===== src/rtl/spi_pkg.sv =====
// Shared types and constants for the SPI command controller.
package spi_pkg;
  localparam int         DEF_FIFO_DEPTH = 16;
  localparam logic [7:0] OP_WRITE       = 8'h3C;
  localparam logic [7:0] OP_READ        = 8'h5B;

  typedef enum logic [2:0] {ST_IDLE, ST_CHECK, ST_START, ST_BUSY, ST_DONE} state_t;
endpackage


===== src/rtl/spi_byte_fifo.sv =====
// Synchronous show-ahead byte FIFO with occupancy count.
module spi_byte_fifo #(
  parameter int DEPTH = 16,
  parameter int AW    = $clog2(DEPTH)
) (
  input  logic        clk,
  input  logic        rst,
  input  logic        push,
  input  logic [7:0]  din,
  input  logic        pop,
  output logic [7:0]  dout,
  output logic        full,
  output logic        empty,
  output logic [AW:0] count
);
  logic [7:0]    mem [DEPTH];
  logic [AW-1:0] wr_ptr, rd_ptr;
  logic          do_push, do_pop;

  assign empty   = (count == '0);
  assign full    = (count == (AW+1)'(DEPTH));
  assign do_pop  = pop & ~empty;
  // a push into a full FIFO is fine when the head leaves in the same cycle
  assign do_push = push & (~full | do_pop);

  always_ff @(posedge clk or posedge rst) begin
    if (rst) begin
      wr_ptr <= '0;
      rd_ptr <= '0;
      count  <= '0;
    end else begin
      if (do_push) wr_ptr <= wr_ptr + 1'b1;
      if (do_pop)  rd_ptr <= rd_ptr + 1'b1;
      count <= count + (AW+1)'(do_push) - (AW+1)'(do_pop);
    end
  end

  always_ff @(posedge clk) begin
    if (do_push) mem[wr_ptr] <= din;
  end

  assign dout = empty ? 8'h00 : mem[rd_ptr];
endmodule


===== src/rtl/spi_cmd_ctrl.sv =====
// Host command front-end for an SPI master: validates commands, feeds
// address/payload bytes on request and collects read data.
module spi_cmd_ctrl
  import spi_pkg::*;
#(
  parameter int FIFO_DEPTH = DEF_FIFO_DEPTH
) (
  input  logic       clk,
  input  logic       rst,
  input  logic       cmd_valid,
  output logic       cmd_ready,
  input  logic       cmd_wr,
  input  logic [7:0] cmd_len,
  input  logic [7:0] cmd_addr,
  input  logic       tx_valid,
  output logic       tx_ready,
  input  logic [7:0] tx_data,
  output logic       rx_valid,
  input  logic       rx_ready,
  output logic [7:0] rx_data,
  output logic       busy,
  output logic       done,
  output logic       err,
  output logic       start_trig,
  output logic       wr,
  output logic [7:0] len,
  input  logic       wdat_req,
  output logic [7:0] wdat,
  input  logic       rdat_vld,
  input  logic [7:0] rdat,
  input  logic       trans_over
);
  localparam int AW = $clog2(FIFO_DEPTH);

  state_t      state, state_n;
  logic        lat_wr, first_req, sticky_uf, reject, feed;
  logic [7:0]  lat_len, lat_addr, tx_dout;
  logic        tx_full, tx_empty, tx_pop, rx_full, rx_empty, rx_push;
  logic [AW:0] tx_cnt, rx_cnt;

  spi_byte_fifo #(.DEPTH(FIFO_DEPTH)) u_tx (
    .clk(clk), .rst(rst), .push(tx_valid & tx_ready), .din(tx_data), .pop(tx_pop),
    .dout(tx_dout), .full(tx_full), .empty(tx_empty), .count(tx_cnt)
  );

  spi_byte_fifo #(.DEPTH(FIFO_DEPTH)) u_rx (
    .clk(clk), .rst(rst), .push(rx_push), .din(rdat), .pop(rx_valid & rx_ready),
    .dout(rx_data), .full(rx_full), .empty(rx_empty), .count(rx_cnt)
  );

  assign tx_ready = ~tx_full;
  assign rx_valid = ~rx_empty;
  assign rx_push  = rdat_vld & (state == ST_BUSY) & ~lat_wr & ~rx_full;
  assign feed     = wdat_req & (state == ST_BUSY);
  assign tx_pop   = feed & ~first_req & lat_wr & ~tx_empty;
  assign wr       = lat_wr;
  assign len      = lat_len;

  // the whole payload must already be buffered (write) or have room (read)
  assign reject = (lat_len == 8'd0) || (int'(lat_len) > FIFO_DEPTH) ||
                  ( lat_wr && int'(tx_cnt) < int'(lat_len)) ||
                  (!lat_wr && (FIFO_DEPTH - int'(rx_cnt)) < int'(lat_len));

  always_ff @(posedge clk or posedge rst) begin
    if (rst) state <= ST_IDLE;
    else     state <= state_n;
  end

  always_comb begin
    state_n = state;
    case (state)
      ST_IDLE:  if (cmd_valid) state_n = ST_CHECK;
      ST_CHECK: state_n = reject ? ST_IDLE : ST_START;
      ST_START: state_n = ST_BUSY;
      ST_BUSY:  if (trans_over) state_n = ST_DONE;
      ST_DONE:  state_n = ST_IDLE;
      default:  state_n = ST_IDLE;
    endcase
  end

  always_comb begin
    cmd_ready  = (state == ST_IDLE);
    busy       = (state != ST_IDLE);
    start_trig = (state == ST_START);
    done       = (state == ST_DONE);
    err        = ((state == ST_CHECK) && reject) || ((state == ST_DONE) && sticky_uf);
  end

  always_ff @(posedge clk or posedge rst) begin
    if (rst) begin
      lat_wr    <= 1'b0;
      lat_len   <= 8'h00;
      lat_addr  <= 8'h00;
      first_req <= 1'b0;
      sticky_uf <= 1'b0;
      wdat      <= 8'hFF;
    end else begin
      if (state == ST_IDLE && cmd_valid) begin
        lat_wr   <= cmd_wr;
        lat_len  <= cmd_len;
        lat_addr <= cmd_addr;
      end
      if (state == ST_START) first_req <= 1'b1;
      if (feed) begin
        first_req <= 1'b0;
        if (first_req)   wdat <= lat_addr;
        else if (tx_pop) wdat <= tx_dout;
        else begin
          wdat      <= 8'hFF;
          sticky_uf <= 1'b1;
        end
      end
      if (state == ST_DONE) sticky_uf <= 1'b0;
    end
  end
endmodule


===== config.mk =====
export PLATFORM = ihp-sg13g2
export DESIGN_NAME = spi_cmd_ctrl
export DESIGN_NICKNAME = d
export VERILOG_FILES = /design/src/rtl/spi_pkg.sv /design/src/rtl/spi_byte_fifo.sv /design/src/rtl/spi_cmd_ctrl.sv
export SDC_FILE = /design/constraint.sdc
export NUM_CORES = 1
export LEC_CHECK = 0
export ABC_AREA = 1
export BUFFER_PORTS_ARGS = -buffer_cell sg13g2_buf_2
export CAP_MARGIN = 20
export CORE_MARGIN = 18
export CORE_UTILIZATION = 53
export DETAILED_ROUTE_END_ITERATION = 16
export GPL_TIMING_DRIVEN = 0
export HOLD_SLACK_MARGIN = 0.08
export PLACE_DENSITY = 0.73
export SKIP_LAST_GASP = 1
export SYNTH_ARGS = -nofsm -noshare
export SYNTH_HDL_FRONTEND = slang
export SYNTH_SLANG_ARGS = --single-unit

===== constraint.sdc =====
create_clock -name clk -period 2.79 [get_ports clk]
set_clock_uncertainty 0.15 [all_clocks]
set_input_delay 0.4185 -clock clk [delete_from_list [all_inputs] [get_ports clk]]
set_output_delay 0.4185 -clock clk [all_outputs]
set_load 0.02 [all_outputs]

==> out/metrics.cfg, run 1 <==
[grt]
grt.total_usage_pct = 11.6
number_of_antenna_violations_at_the_first_check_in_global_routing = 0
grt_max_degree = 9
via_count_of_the_first_global_routing_pass = 12900
grt_pass1_wl_um = 92600
grt-ovfl-total = 0

[logic_synthesis]
yosysWarnings = 1
seq_area_frac_synth_pct = 56.3
synth_largest_type_area_fraction_pct = 56.3
post_synth_main_area_contributors = dfrbpq_1 (56%), o21ai_1 (9.0%), nand2_1 (8.4%)
synth_area_per_inst_um2 = 16.3
mappedNetlistArea_um2 = 27200
ys_seq_elements = 312
synth_cells = 1666
synth_top_cell_by_area = dfrbpq_1
synthMostInstantiatedCell = nand2_1
synth.top_cells.by_count = nand2_1 (314), dfrbpq_1 (312), o21ai_1 (268)
yosysUniqueCellTypes = 33
yosys_most_used_dff = dfrbpq_1

[status]
run_status = complete, no violations

[clock_network]
cts_buffers = 48
max-clock-path-buffers = 3
clockRootBuffer = buf_8
cts.sinks = 312
tritoncts_clock_tree = done
cts_hold_buffers = 0
clock_latency_ps = 310
clk_pin_slew_ps = 20
h-tree-depth = 3
cts.repair_timing.setup_buffer_count = 0

[power_and_ir_drop]
power.ir.vdd_worst_v = 0.00857
total_leakage_power_nw = 1310
pwr_dens_nw_per_um2 = 471

[drt]
via_per_inst = 6.11
detailed_route_wire_length_per_cell_um = 28.6
route.metal3.wl_um = 24600
detailedRoute.firstPassIterationCount = 5
wl_metal4_um = 4530
routedLengthmetal2_um = 32000
route.final.wire_length_um = 61300
vias = 13100
antenna_violating_nets_post_route = 0
initialDrtViolationCount = 914
post-route-drc-count = 0
top_layer = Metal5

[final_layout]
area_growth_pct = 19.5
design.final.nets = 2189
drive_gt1_share_pct = 10.9
final_core_util_pct = 64.4
sequential_cell_area_um2 = 15300
finish.instance_area_um2 = 32500
filler_cell_count = 2550
multiInputGateArea_um2 = 10200
antenna_cells = 0

[floorplanning]
floorplan.initialDensity_pct = 53.9
io-pin-count = 73
row_count = 59
die_y_um = 262
fp.dieW_um = 262
die_area_um2 = 68800
floorplan.tapcells = 0
area_of_the_placeable_core_um2 = 50400

[worst_hold_path]
hold_class = input pin to flip-flop

[placement]
postPlaceCellArea_um2 = 30400
place_worst_setup_slack_ps = 464
numPortBuffers = 72
dp.final_hpwl_um = 48000
gp_weighted_congestion = 0.509

[critical_path]
timing.critical_path.mode_cell = buf_1
critical-path-top-delay-family = buffers and inverters
setup.reg_to_reg.worst_slack_ps = 750
slowest_delay_ps = 240
start_to_end_type_of_the_worst_setup_path = flip-flop to output pin
critPathCaptureType = output pin
worst-path-buf-inv = 6
crit_path_start_kind = flip-flop
required_time_of_the_worst_setup_path_ps = 2220
critical_path.cell_chain = buf_1, buf_1, inv_1, buf_1, buf_1, nand2b_1, nand3_1, nand3_1, nand3_1, a21oi_1, buf_2
worst-path-max-fanout = 8
crit_slowest_cell = buf_1
cp_data_arrival_time_ps = 2020

[sta]
slew-limit-headroom_pct = 85.2
worstMarginPinSlew_ps = 372
setup_viol = 0
rsz_0062_raised_after_global_routing = no
period_needed_ps = 2590
postLayoutSetupSlackWorst_ps = 199
pins_over_their_fanout_limit = 0
holdWs_ps = 135
timing.final.hold_violations = 0
slew_viol_final = 0
max_freq_ghz = 0.386
final.period_utilization_pct = 92.9
tns_ps = 0

[job]
max_cap_viol_count = 0

[worst min-delay path, cell delays in order]
cell and delay (ps):
buf_2 60, nand2_1 40, o21ai_1 40
[cells in the final DEF (no fill, tap or decap), drive strengths merged, types with 2 or more instances in the layout]
cell / count
inv: 96
dfrbpq: 312
xnor2: 21
a21oi: 93
o21ai: 268
a21o: 2
nand3: 171
and3: 2
nand4: 4
xor2: 2
nand2b: 115
nand2: 354
nor3: 11
nor2: 61
nor2b: 5
buf: 332
a22oi: 38
tiehi: 256
[stage by stage]
stage,cells,power [mW]
floorplan,1921,10.4
global placement,1993,11.4
detailed placement,2098,11.6
CTS,2147,15.2
global route,2147,15.9
finish,2147,15.3
[flip-flops by register name (all words and copies together) (netlist names), 5 cells and up]
| register | flops |
|---|---|
| u_tx.mem | 128 |
| lat_addr | 8 |
| u_rx.mem | 128 |
| u_rx.count | 5 |
| wdat | 8 |
| u_tx.count | 5 |
| len | 8 |
[layout make-up]
| class | count | share of cell area [%] |
|---|---|---|
| multi-input combinational | 1151 | 31.4 |
| timing repair buffer | 177 | 4.37 |
| sequential | 312 | 47.1 |
| tie | 256 | 5.72 |
| clock buffer | 49 | 6.24 |
| buffer | 106 | 3.54 |
| inverter | 96 | 1.67 |
[what timing repair did]
item,4_1_cts,5_1_grt
gates resized for setup,0,1
endpoints found under the setup margin,0,2
endpoints found under the hold margin,0,0
[per-layer routing]
layer / track usage, % / up-vias
Metal3: 16.9 / 548
Metal4: 1.30 / 19
Metal2: 29.7 / 6035
Metal5: 0 / -
Metal1: - / 6509
[report_power, final]
part           switching [mW]  internal, mW
clock network            1.29          2.31
registers               0.416          7.79
logic                    2.20          1.28
[kinds of logic after synthesis]
| group | Yosys count | share of synthesized area [%] |
|---|---|---|
| flip-flops | 312 | 56.3 |
| AND/OR/NAND/NOR | 726 | 22.5 |
| multiplexers | 1 | 0.0668 |
| buffers and inverters | 202 | 6.23 |
| AO/OA/AOI/OAI | 401 | 13.7 |
| other | 1 | 0.0267 |
| XOR/XNOR | 23 | 1.23 |
[worst paths after layout]
path                           startpoint         endpoint  cells past startpoint
setup / recovery           u_rx.rd_ptr[0]       rx_data[6]                     11
hold / removal                 tx_data[6]  u_tx.mem[13][6]                      3
setup reg to reg           u_tx.rd_ptr[1]          wdat[1]                     11
hold reg to reg            u_rx.mem[1][6]   u_rx.mem[1][6]                      2
max in group asynchronous             rst      lat_addr[7]                      5
min in group asynchronous             rst    u_rx.count[3]                      4
Note: power is estimated with default switching activity, not from simulation.
==> run 2, diff against run 1 <==
--- a/config.mk
+++ b/config.mk
@@ -14,7 +14,9 @@
 export GPL_TIMING_DRIVEN = 0
 export HOLD_SLACK_MARGIN = 0.08
 export PLACE_DENSITY = 0.73
+export SETUP_SLACK_MARGIN = 0.02
 export SKIP_LAST_GASP = 1
 export SYNTH_ARGS = -nofsm -noshare
 export SYNTH_HDL_FRONTEND = slang
+export SYNTH_HIERARCHICAL = 1
 export SYNTH_SLANG_ARGS = --single-unit
==> run 2 against run 1 <==
Net effect: critical path depth rose by 4; synthesized cell count rose by 1.3%; register-to-register slack got worse by 470 ps; total power rose by 4.5%; die area fell by 0.43%; clock power barely moved; largest cell class unchanged; largest power group unchanged; highest routed layer unchanged.
==> out/metrics.cfg, run 2 <==
[clock_network]
post_cts_resize_count = 0  ; unchanged
cts.sinks = 312  ; unchanged
h-tree-depth = 3  ; unchanged
cts_hold_buffers = 0  ; unchanged
clockRootBuffer = buf_8  ; unchanged
cts_buffers = 48  ; unchanged
cts.repair_timing.setup_buffer_count = 0  ; unchanged
tritoncts_clock_tree = done  ; unchanged
clk_pin_slew_ps = 30  ; was 20 ps
max-clock-path-buffers = 3  ; unchanged
clock_latency_ps = 300  ; was 310 ps

[placement]
dp.final_hpwl_um = 47400  ; was 48000 um
postPlaceCellArea_um2 = 30300  ; was 30400 um2
numPortBuffers = 72  ; unchanged
gp_weighted_congestion = 0.493  ; was 0.509

[logic_synthesis]
synth_largest_type_area_fraction_pct = 56.6  ; was 56.3%
synthMostInstantiatedCell = nand2_1  ; unchanged
seq_area_frac_synth_pct = 56.6  ; was 56.3%
synth_area_per_inst_um2 = 16.0  ; was 16.3 um2
synth.top_cells.by_count = nand2_1 (344), dfrbpq_1 (312), o21ai_1 (274)  ; was nand2_1 (314), dfrbpq_1 (312), o21ai_1 (268)
synth_top_cell_by_area = dfrbpq_1  ; unchanged
yosysWarnings = 5  ; was 1
yosys_most_used_dff = dfrbpq_1  ; unchanged
synth_cells = 1688  ; was 1666
ys_seq_elements = 312  ; unchanged
mappedNetlistArea_um2 = 27000  ; was 27200 um2
yosysUniqueCellTypes = 31  ; was 33
post_synth_main_area_contributors = dfrbpq_1 (57%), nand2_1 (9.2%), o21ai_1 (9.2%)  ; was dfrbpq_1 (56%), o21ai_1 (9.0%), nand2_1 (8.4%)

[floorplanning]
floorplan.initialDensity_pct = 53.8  ; was 53.9%
area_of_the_placeable_core_um2 = 50200  ; was 50400 um2
row_count = 59  ; unchanged
die_y_um = 262  ; about the same
die_area_um2 = 68600  ; was 68800 um2
fp.dieW_um = 262  ; about the same
io-pin-count = 73  ; unchanged
floorplan.tapcells = 0  ; unchanged

[sta]
timing.final.hold_violations = 0  ; unchanged
setup_viol = 0  ; unchanged
rsz_0062_raised_after_global_routing = no  ; unchanged
worstMarginPinSlew_ps = 460  ; was 372 ps
max_freq_ghz = 0.398  ; was 0.386 GHz
period_needed_ps = 2510  ; was 2590 ps
pins_over_their_fanout_limit = 0  ; unchanged
tns_ps = 0  ; unchanged
slew-limit-headroom_pct = 81.7  ; was 85.2%
slew_viol_final = 0  ; unchanged
final.period_utilization_pct = 90.0  ; was 92.9%

[power_and_ir_drop]
pwr_dens_nw_per_um2 = 494  ; was 471 nW/um2
design_power_total_mw = 16.0  ; was 15.3 mW
power.ir.vdd_worst_v = 0.0143  ; was 0.00857 V
total_leakage_power_nw = 1280  ; was 1310 nW

[drt]
route.final.wire_length_um = 61300  ; about the same
via_per_inst = 6.06  ; was 6.11
initialDrtViolationCount = 969  ; was 914
detailedRoute.firstPassIterationCount = 5  ; unchanged
post-route-drc-count = 0  ; unchanged
antenna_violating_nets_post_route = 0  ; unchanged
routedLengthmetal2_um = 29600  ; was 32000 um
detailed_route_wire_length_per_cell_um = 28.2  ; was 28.6 um
route.metal3.wl_um = 28900  ; was 24600 um
wl_metal4_um = 2800  ; was 4530 um
vias = 13200  ; was 13100

[final_layout]
antenna_cells = 0  ; unchanged
finish.instance_area_um2 = 32300  ; was 32500 um2
layout.cells.most_common = nand2_1  ; unchanged
design.final.nets = 2212  ; was 2189
area_growth_pct = 19.6  ; was 19.5%
drive_gt1_share_pct = 9.59  ; was 10.9%
highest_count_cells_in_the_layout_ignoring_fill_and_taps = nand2_1 (344), dfrbpq_1 (312), o21ai_1 (274), tiehi (256), buf_1 (170)  ; was nand2_1 (314), dfrbpq_1 (312), o21ai_1 (268), tiehi (256), nand3_1 (171)
reg_top3 = u_rx/mem x128, u_tx/mem x128  ; was u_rx.mem x128, u_tx.mem x128

[grt]
number_of_antenna_violations_at_the_first_check_in_global_routing = 0  ; unchanged
grt.total_usage_pct = 11.6  ; about the same
grt-ovfl-total = 0  ; unchanged
grt_pass1_wl_um = 93200  ; was 92600 um
grt_max_degree = 9  ; unchanged
via_count_of_the_first_global_routing_pass = 13200  ; was 12900

[critical_path]
critPathCaptureType = flip-flop  ; was output pin
worst-path-max-fanout = 8  ; unchanged
cp_data_arrival_time_ps = 2530  ; was 2020 ps
worstRegToRegCells = 15  ; was 11
required_time_of_the_worst_setup_path_ps = 2810  ; was 2220 ps
crit_path_start_kind = flip-flop  ; unchanged
start_to_end_type_of_the_worst_setup_path = flip-flop to flip-flop  ; was flip-flop to output pin
setup.reg_to_reg.worst_slack_ps = 280  ; was 750 ps

[status]
run_status = complete, no violations  ; unchanged

[worst_hold_path]
worstHoldPathCells = 2  ; was 3
hold_class = flip-flop to flip-flop  ; was input pin to flip-flop

[job]
max_cap_viol_count = 0  ; unchanged

## run 2: cell types whose count changed after synthesis, sizes merged, moves of 5 or more
cell    before  now
a21oi       93   85
a221oi       0    6
buf        106   97
inv         96  107
nand2      354  379
nand2b     115  126
nand3      171  158
nor2        61   41
nor3        11   16
o21ai      268  274
## run 2: kinds of logic (layout without fill, tap and decap cells)
logic type             after synthesis  after routing  share of synthesized area, %
AO/OA/AOI/OAI                      404            404                          14.0
other                                2            256                        0.0537
AND/OR/NAND/NOR                    742            742                          23.0
flip-flops                         312            312                          56.6
buffers and inverters              204            432                          5.05
multiplexers                         4              4                         0.269
XOR/XNOR                            20             20                          1.07
## run 2: final timing paths
| kind | end | start |
|---|---|---|
| max in group asynchronous | lat_addr[7] | rst |
| min reg2reg | u_rx/mem[1][3] | u_rx/mem[1][3] |
| max reg2reg | u_rx/mem[12][5] | u_rx/count[1] |
| min | u_rx/mem[1][3] | u_rx/mem[1][3] |
| min in group asynchronous | state[1] | rst |
| max | u_rx/mem[12][5] | u_rx/count[1] |
## run 2: per-layer routing
metal | vias up | part of all wire, % | global-route usage, %
Metal3 | 422 | 47 | 19.7
Metal4 | 8 | 4.6 | 0.202
Metal2 | 6133 | 48 | 27.3
Metal5 | - | 0.078 | 0
Metal1 | 6598 | - | -
## run 2: layout make-up
cell class	count	area (um2)
Buffer	97	777
Clock buffer	49	2030
Fill cell	2583	17900
Inverter	107	590
Multi-Input combinational cell	1170	10400
Sequential cell	312	15300
Tie cell	256	1860
Timing Repair Buffer	179	1430
## run 2: worst max-delay path, cell delays in order (launching register included)
cell	delay, ps
dfrbpq_1	240
nor2_2	80
nand4_1	190
inv_1	200
buf_1	270
nor2b_1	130
inv_1	50
nand4_1	160
nand2_1	80
buf_4	140
nor3_2	90
nand2_2	120
buf_2	120
buf_1	200
nand2_1	90
o21ai_1	50
## run 2: metrics by stage
step                utilization, %  worst slack [ps]  std cells  hold slack (ps)
floorplan                        -               877       1942              116
global placement              58.8               361       2014              125
detailed placement            60.4               353       2121              129
CTS                           64.4               297       2170              105
global route                  64.4              64.5       2170              112
finish                        64.4               278       2170              136
## run 2: where the power goes
| part | switching (mW) | internal (mW) |
|---|---|---|
| clock | 1.28 | 2.31 |
| combinational | 2.70 | 1.43 |
| sequential | 0.474 | 7.77 |
| total | 4.45 | 11.5 |
==> run 3, diff against run 2 <==
--- a/config.mk
+++ b/config.mk
@@ -13,7 +13,7 @@
 export DETAILED_ROUTE_END_ITERATION = 16
 export GPL_TIMING_DRIVEN = 0
 export HOLD_SLACK_MARGIN = 0.08
-export PLACE_DENSITY = 0.73
+export PLACE_DENSITY = 0.84
 export SETUP_SLACK_MARGIN = 0.02
 export SKIP_LAST_GASP = 1
 export SYNTH_ARGS = -nofsm -noshare
==> run 3 against run 2 <==
Net effect: flip-flop and latch count did not move; wire length rose by 1.1%; final area did not move; register-to-register slack improved by 40 ps; largest cell class unchanged; highest routed layer unchanged.
==> out/metrics.cfg, run 3 (synthesized netlist as in run 2, its figures left out) <==
[grt]
number_of_antenna_violations_at_the_first_check_in_global_routing = 0  ; unchanged
grt_pass1_wl_um = 94300  ; was 93200 um
via_count_of_the_first_global_routing_pass = 13200  ; about the same
grt-ovfl-total = 0  ; unchanged
grt.total_usage_pct = 11.7  ; was 11.6%
grt_max_degree = 9  ; unchanged

[sta]
max_freq_ghz = 0.404  ; was 0.398 GHz
holdWs_ps = 117  ; was 136 ps
tns_ps = 0  ; unchanged
worstMarginPinSlew_ps = 409  ; was 460 ps
slew-limit-headroom_pct = 83.7  ; was 81.7%
final.period_utilization_pct = 88.8  ; was 90.0%
rsz_0062_raised_after_global_routing = no  ; unchanged
pins_over_their_fanout_limit = 0  ; unchanged
period_needed_ps = 2480  ; was 2510 ps
slew_viol_final = 0  ; unchanged
setup_viol = 0  ; unchanged
timing.final.hold_violations = 0  ; unchanged

[power_and_ir_drop]
pwr_dens_nw_per_um2 = 495  ; was 494 nW/um2
p_switching_mw = 4.47  ; was 4.45 mW
sw_frac_of_total_pct = 28.0  ; was 27.9%
intPower_mw = 11.5  ; about the same
share_clk_of_total_power_pct = 22.6  ; was 22.5%
total_leakage_power_nw = 1310  ; was 1280 nW
power_frac_seq_pct = 51.6  ; about the same
power.ir.vdd_worst_v = 0.00770  ; was 0.0143 V
combinational_power_share_pct = 25.8  ; was 25.9%

[final_layout]
design.final.nets = 2212  ; unchanged
area_growth_pct = 19.6  ; unchanged
highest_count_cells_in_the_layout_ignoring_fill_and_taps = nand2_1 (344), dfrbpq_1 (312), o21ai_1 (274), tiehi (256), buf_1 (170)  ; unchanged
filler_cell_count = 2425  ; was 2583
reg_top3 = u_rx/mem x128, u_tx/mem x128  ; unchanged
layout.cells.most_common = nand2_1  ; unchanged
antenna_cells = 0  ; unchanged
drive_gt1_share_pct = 9.59  ; unchanged

[clock_network]
tritoncts_clock_tree = done  ; unchanged
clockRootBuffer = buf_8  ; unchanged
max-clock-path-buffers = 3  ; unchanged
post_cts_resize_count = 0  ; unchanged
cts.sinks = 312  ; unchanged
h-tree-depth = 3  ; unchanged
clock_latency_ps = 310  ; was 300 ps
cts.repair_timing.setup_buffer_count = 0  ; unchanged
clk_pin_slew_ps = 30  ; about the same
cts_hold_buffers = 0  ; unchanged
cts_buffers = 48  ; unchanged

[placement]
numPortBuffers = 72  ; unchanged
dp.final_hpwl_um = 47600  ; was 47400 um
gp_weighted_congestion = 0.502  ; was 0.493

[job]
max_cap_viol_count = 0  ; unchanged

[critical_path]
worst-path-max-fanout = 8  ; unchanged
critPathCaptureType = flip-flop  ; unchanged
cp_data_arrival_time_ps = 2500  ; was 2530 ps
crit_path_start_kind = flip-flop  ; unchanged
start_to_end_type_of_the_worst_setup_path = flip-flop to flip-flop  ; unchanged
required_time_of_the_worst_setup_path_ps = 2810  ; about the same

[floorplanning]
fp.dieW_um = 262  ; unchanged
area_of_the_placeable_core_um2 = 50200  ; unchanged
floorplan.tapcells = 0  ; unchanged
io-pin-count = 73  ; unchanged
die_y_um = 262  ; unchanged
floorplan.initialDensity_pct = 53.8  ; unchanged
die_area_um2 = 68600  ; unchanged
row_count = 59  ; unchanged

[drt]
via_per_inst = 6.24  ; was 6.06
detailed_route_wire_length_per_cell_um = 28.5  ; was 28.2 um
vias = 13500  ; was 13200
detailedRoute.firstPassIterationCount = 5  ; unchanged
initialDrtViolationCount = 1149  ; was 969
antenna_violating_nets_post_route = 0  ; unchanged
post-route-drc-count = 0  ; unchanged
route.final.wire_length_um = 61900  ; was 61300 um

[worst_hold_path]
hold_class = input pin to flip-flop  ; was flip-flop to flip-flop

[status]
run_status = complete, no violations  ; unchanged

[run 3: cell counts in the layout (fill, tap and decap cells not counted)]
Identical to the previous run, type by type.
[run 3: path summary, 6_finish.rpt]
check                          startpoint              end  slack (ps)  cells past startpoint
max reg2reg                      state[1]  u_tx/mem[10][7]         310                     15
min in group asynchronous             rst           len[4]         360                      3
max                              state[1]  u_tx/mem[10][7]         310                     15
min reg2reg                u_tx/mem[1][6]   u_tx/mem[1][6]         130                      2
max in group asynchronous             rst      lat_addr[5]        1730                      4
min                            trans_over         state[2]         120                      3
[run 3: power by group through the flow]
| stage | registers [mW] | logic [mW] | clock network [mW] |
|---|---|---|---|
| floorplan | 8.16 | 2.56 | 0 |
| global placement | 8.23 | 3.65 | 0 |
| detailed placement | 8.28 | 3.98 | 0 |
| CTS | 8.24 | 4.02 | 3.60 |
| global route | 8.33 | 4.52 | 3.76 |
| finish | 8.25 | 4.13 | 3.61 |
[run 3: cell type report]
type	count	area (um2)	area share, %
plain buffers	97	777	2.40
clock buffers	49	2030	6.27
inverters	107	590	1.82
multi-input cells	1170	10400	32.1
flip-flops and latches	312	15300	47.3
tie cells	256	1860	5.75
repair buffers	179	1430	4.42
[run 3: routing by layer]
| layer | wire, um | global-route usage, % | vias to the layer above | share of wire (%) |
|---|---|---|---|---|
| Metal5 | 255 | 0 | - | 0.41 |
| Metal4 | 4310 | 0.599 | 27 | 7.0 |
| Metal3 | 27700 | 19.0 | 664 | 45 |
| Metal2 | 29600 | 28.4 | 6260 | 48 |
| Metal1 | - | - | 6592 | - |
[run 3: worst max-delay path, stage by stage, from the launching register on]
cell	delay [ps]
dfrbpq_1	210
inv_2	60
nor3_2	180
nand2_2	110
buf_1	170
nor4_2	140
buf_1	160
inv_1	50
nand4_1	60
nand2_1	60
buf_4	120
nor3_2	210
nand2_2	230
buf_2	140
buf_1	160
o21ai_1	120
[run 3: per-stage QoR]
step	setup slack [ps]	power (mW)	cells	area [um2]	util [%]
5_1_grt	98.7	16.6	2170	32300	64.4
4_1_cts	308	15.9	2170	32300	64.4
6_report	313	16.0	2170	32300	64.4
3_5_place_dp	367	12.3	2121	30300	60.4
3_3_place_gp	356	11.9	2014	29500	58.8
2_1_floorplan	877	10.7	1942	28900	-
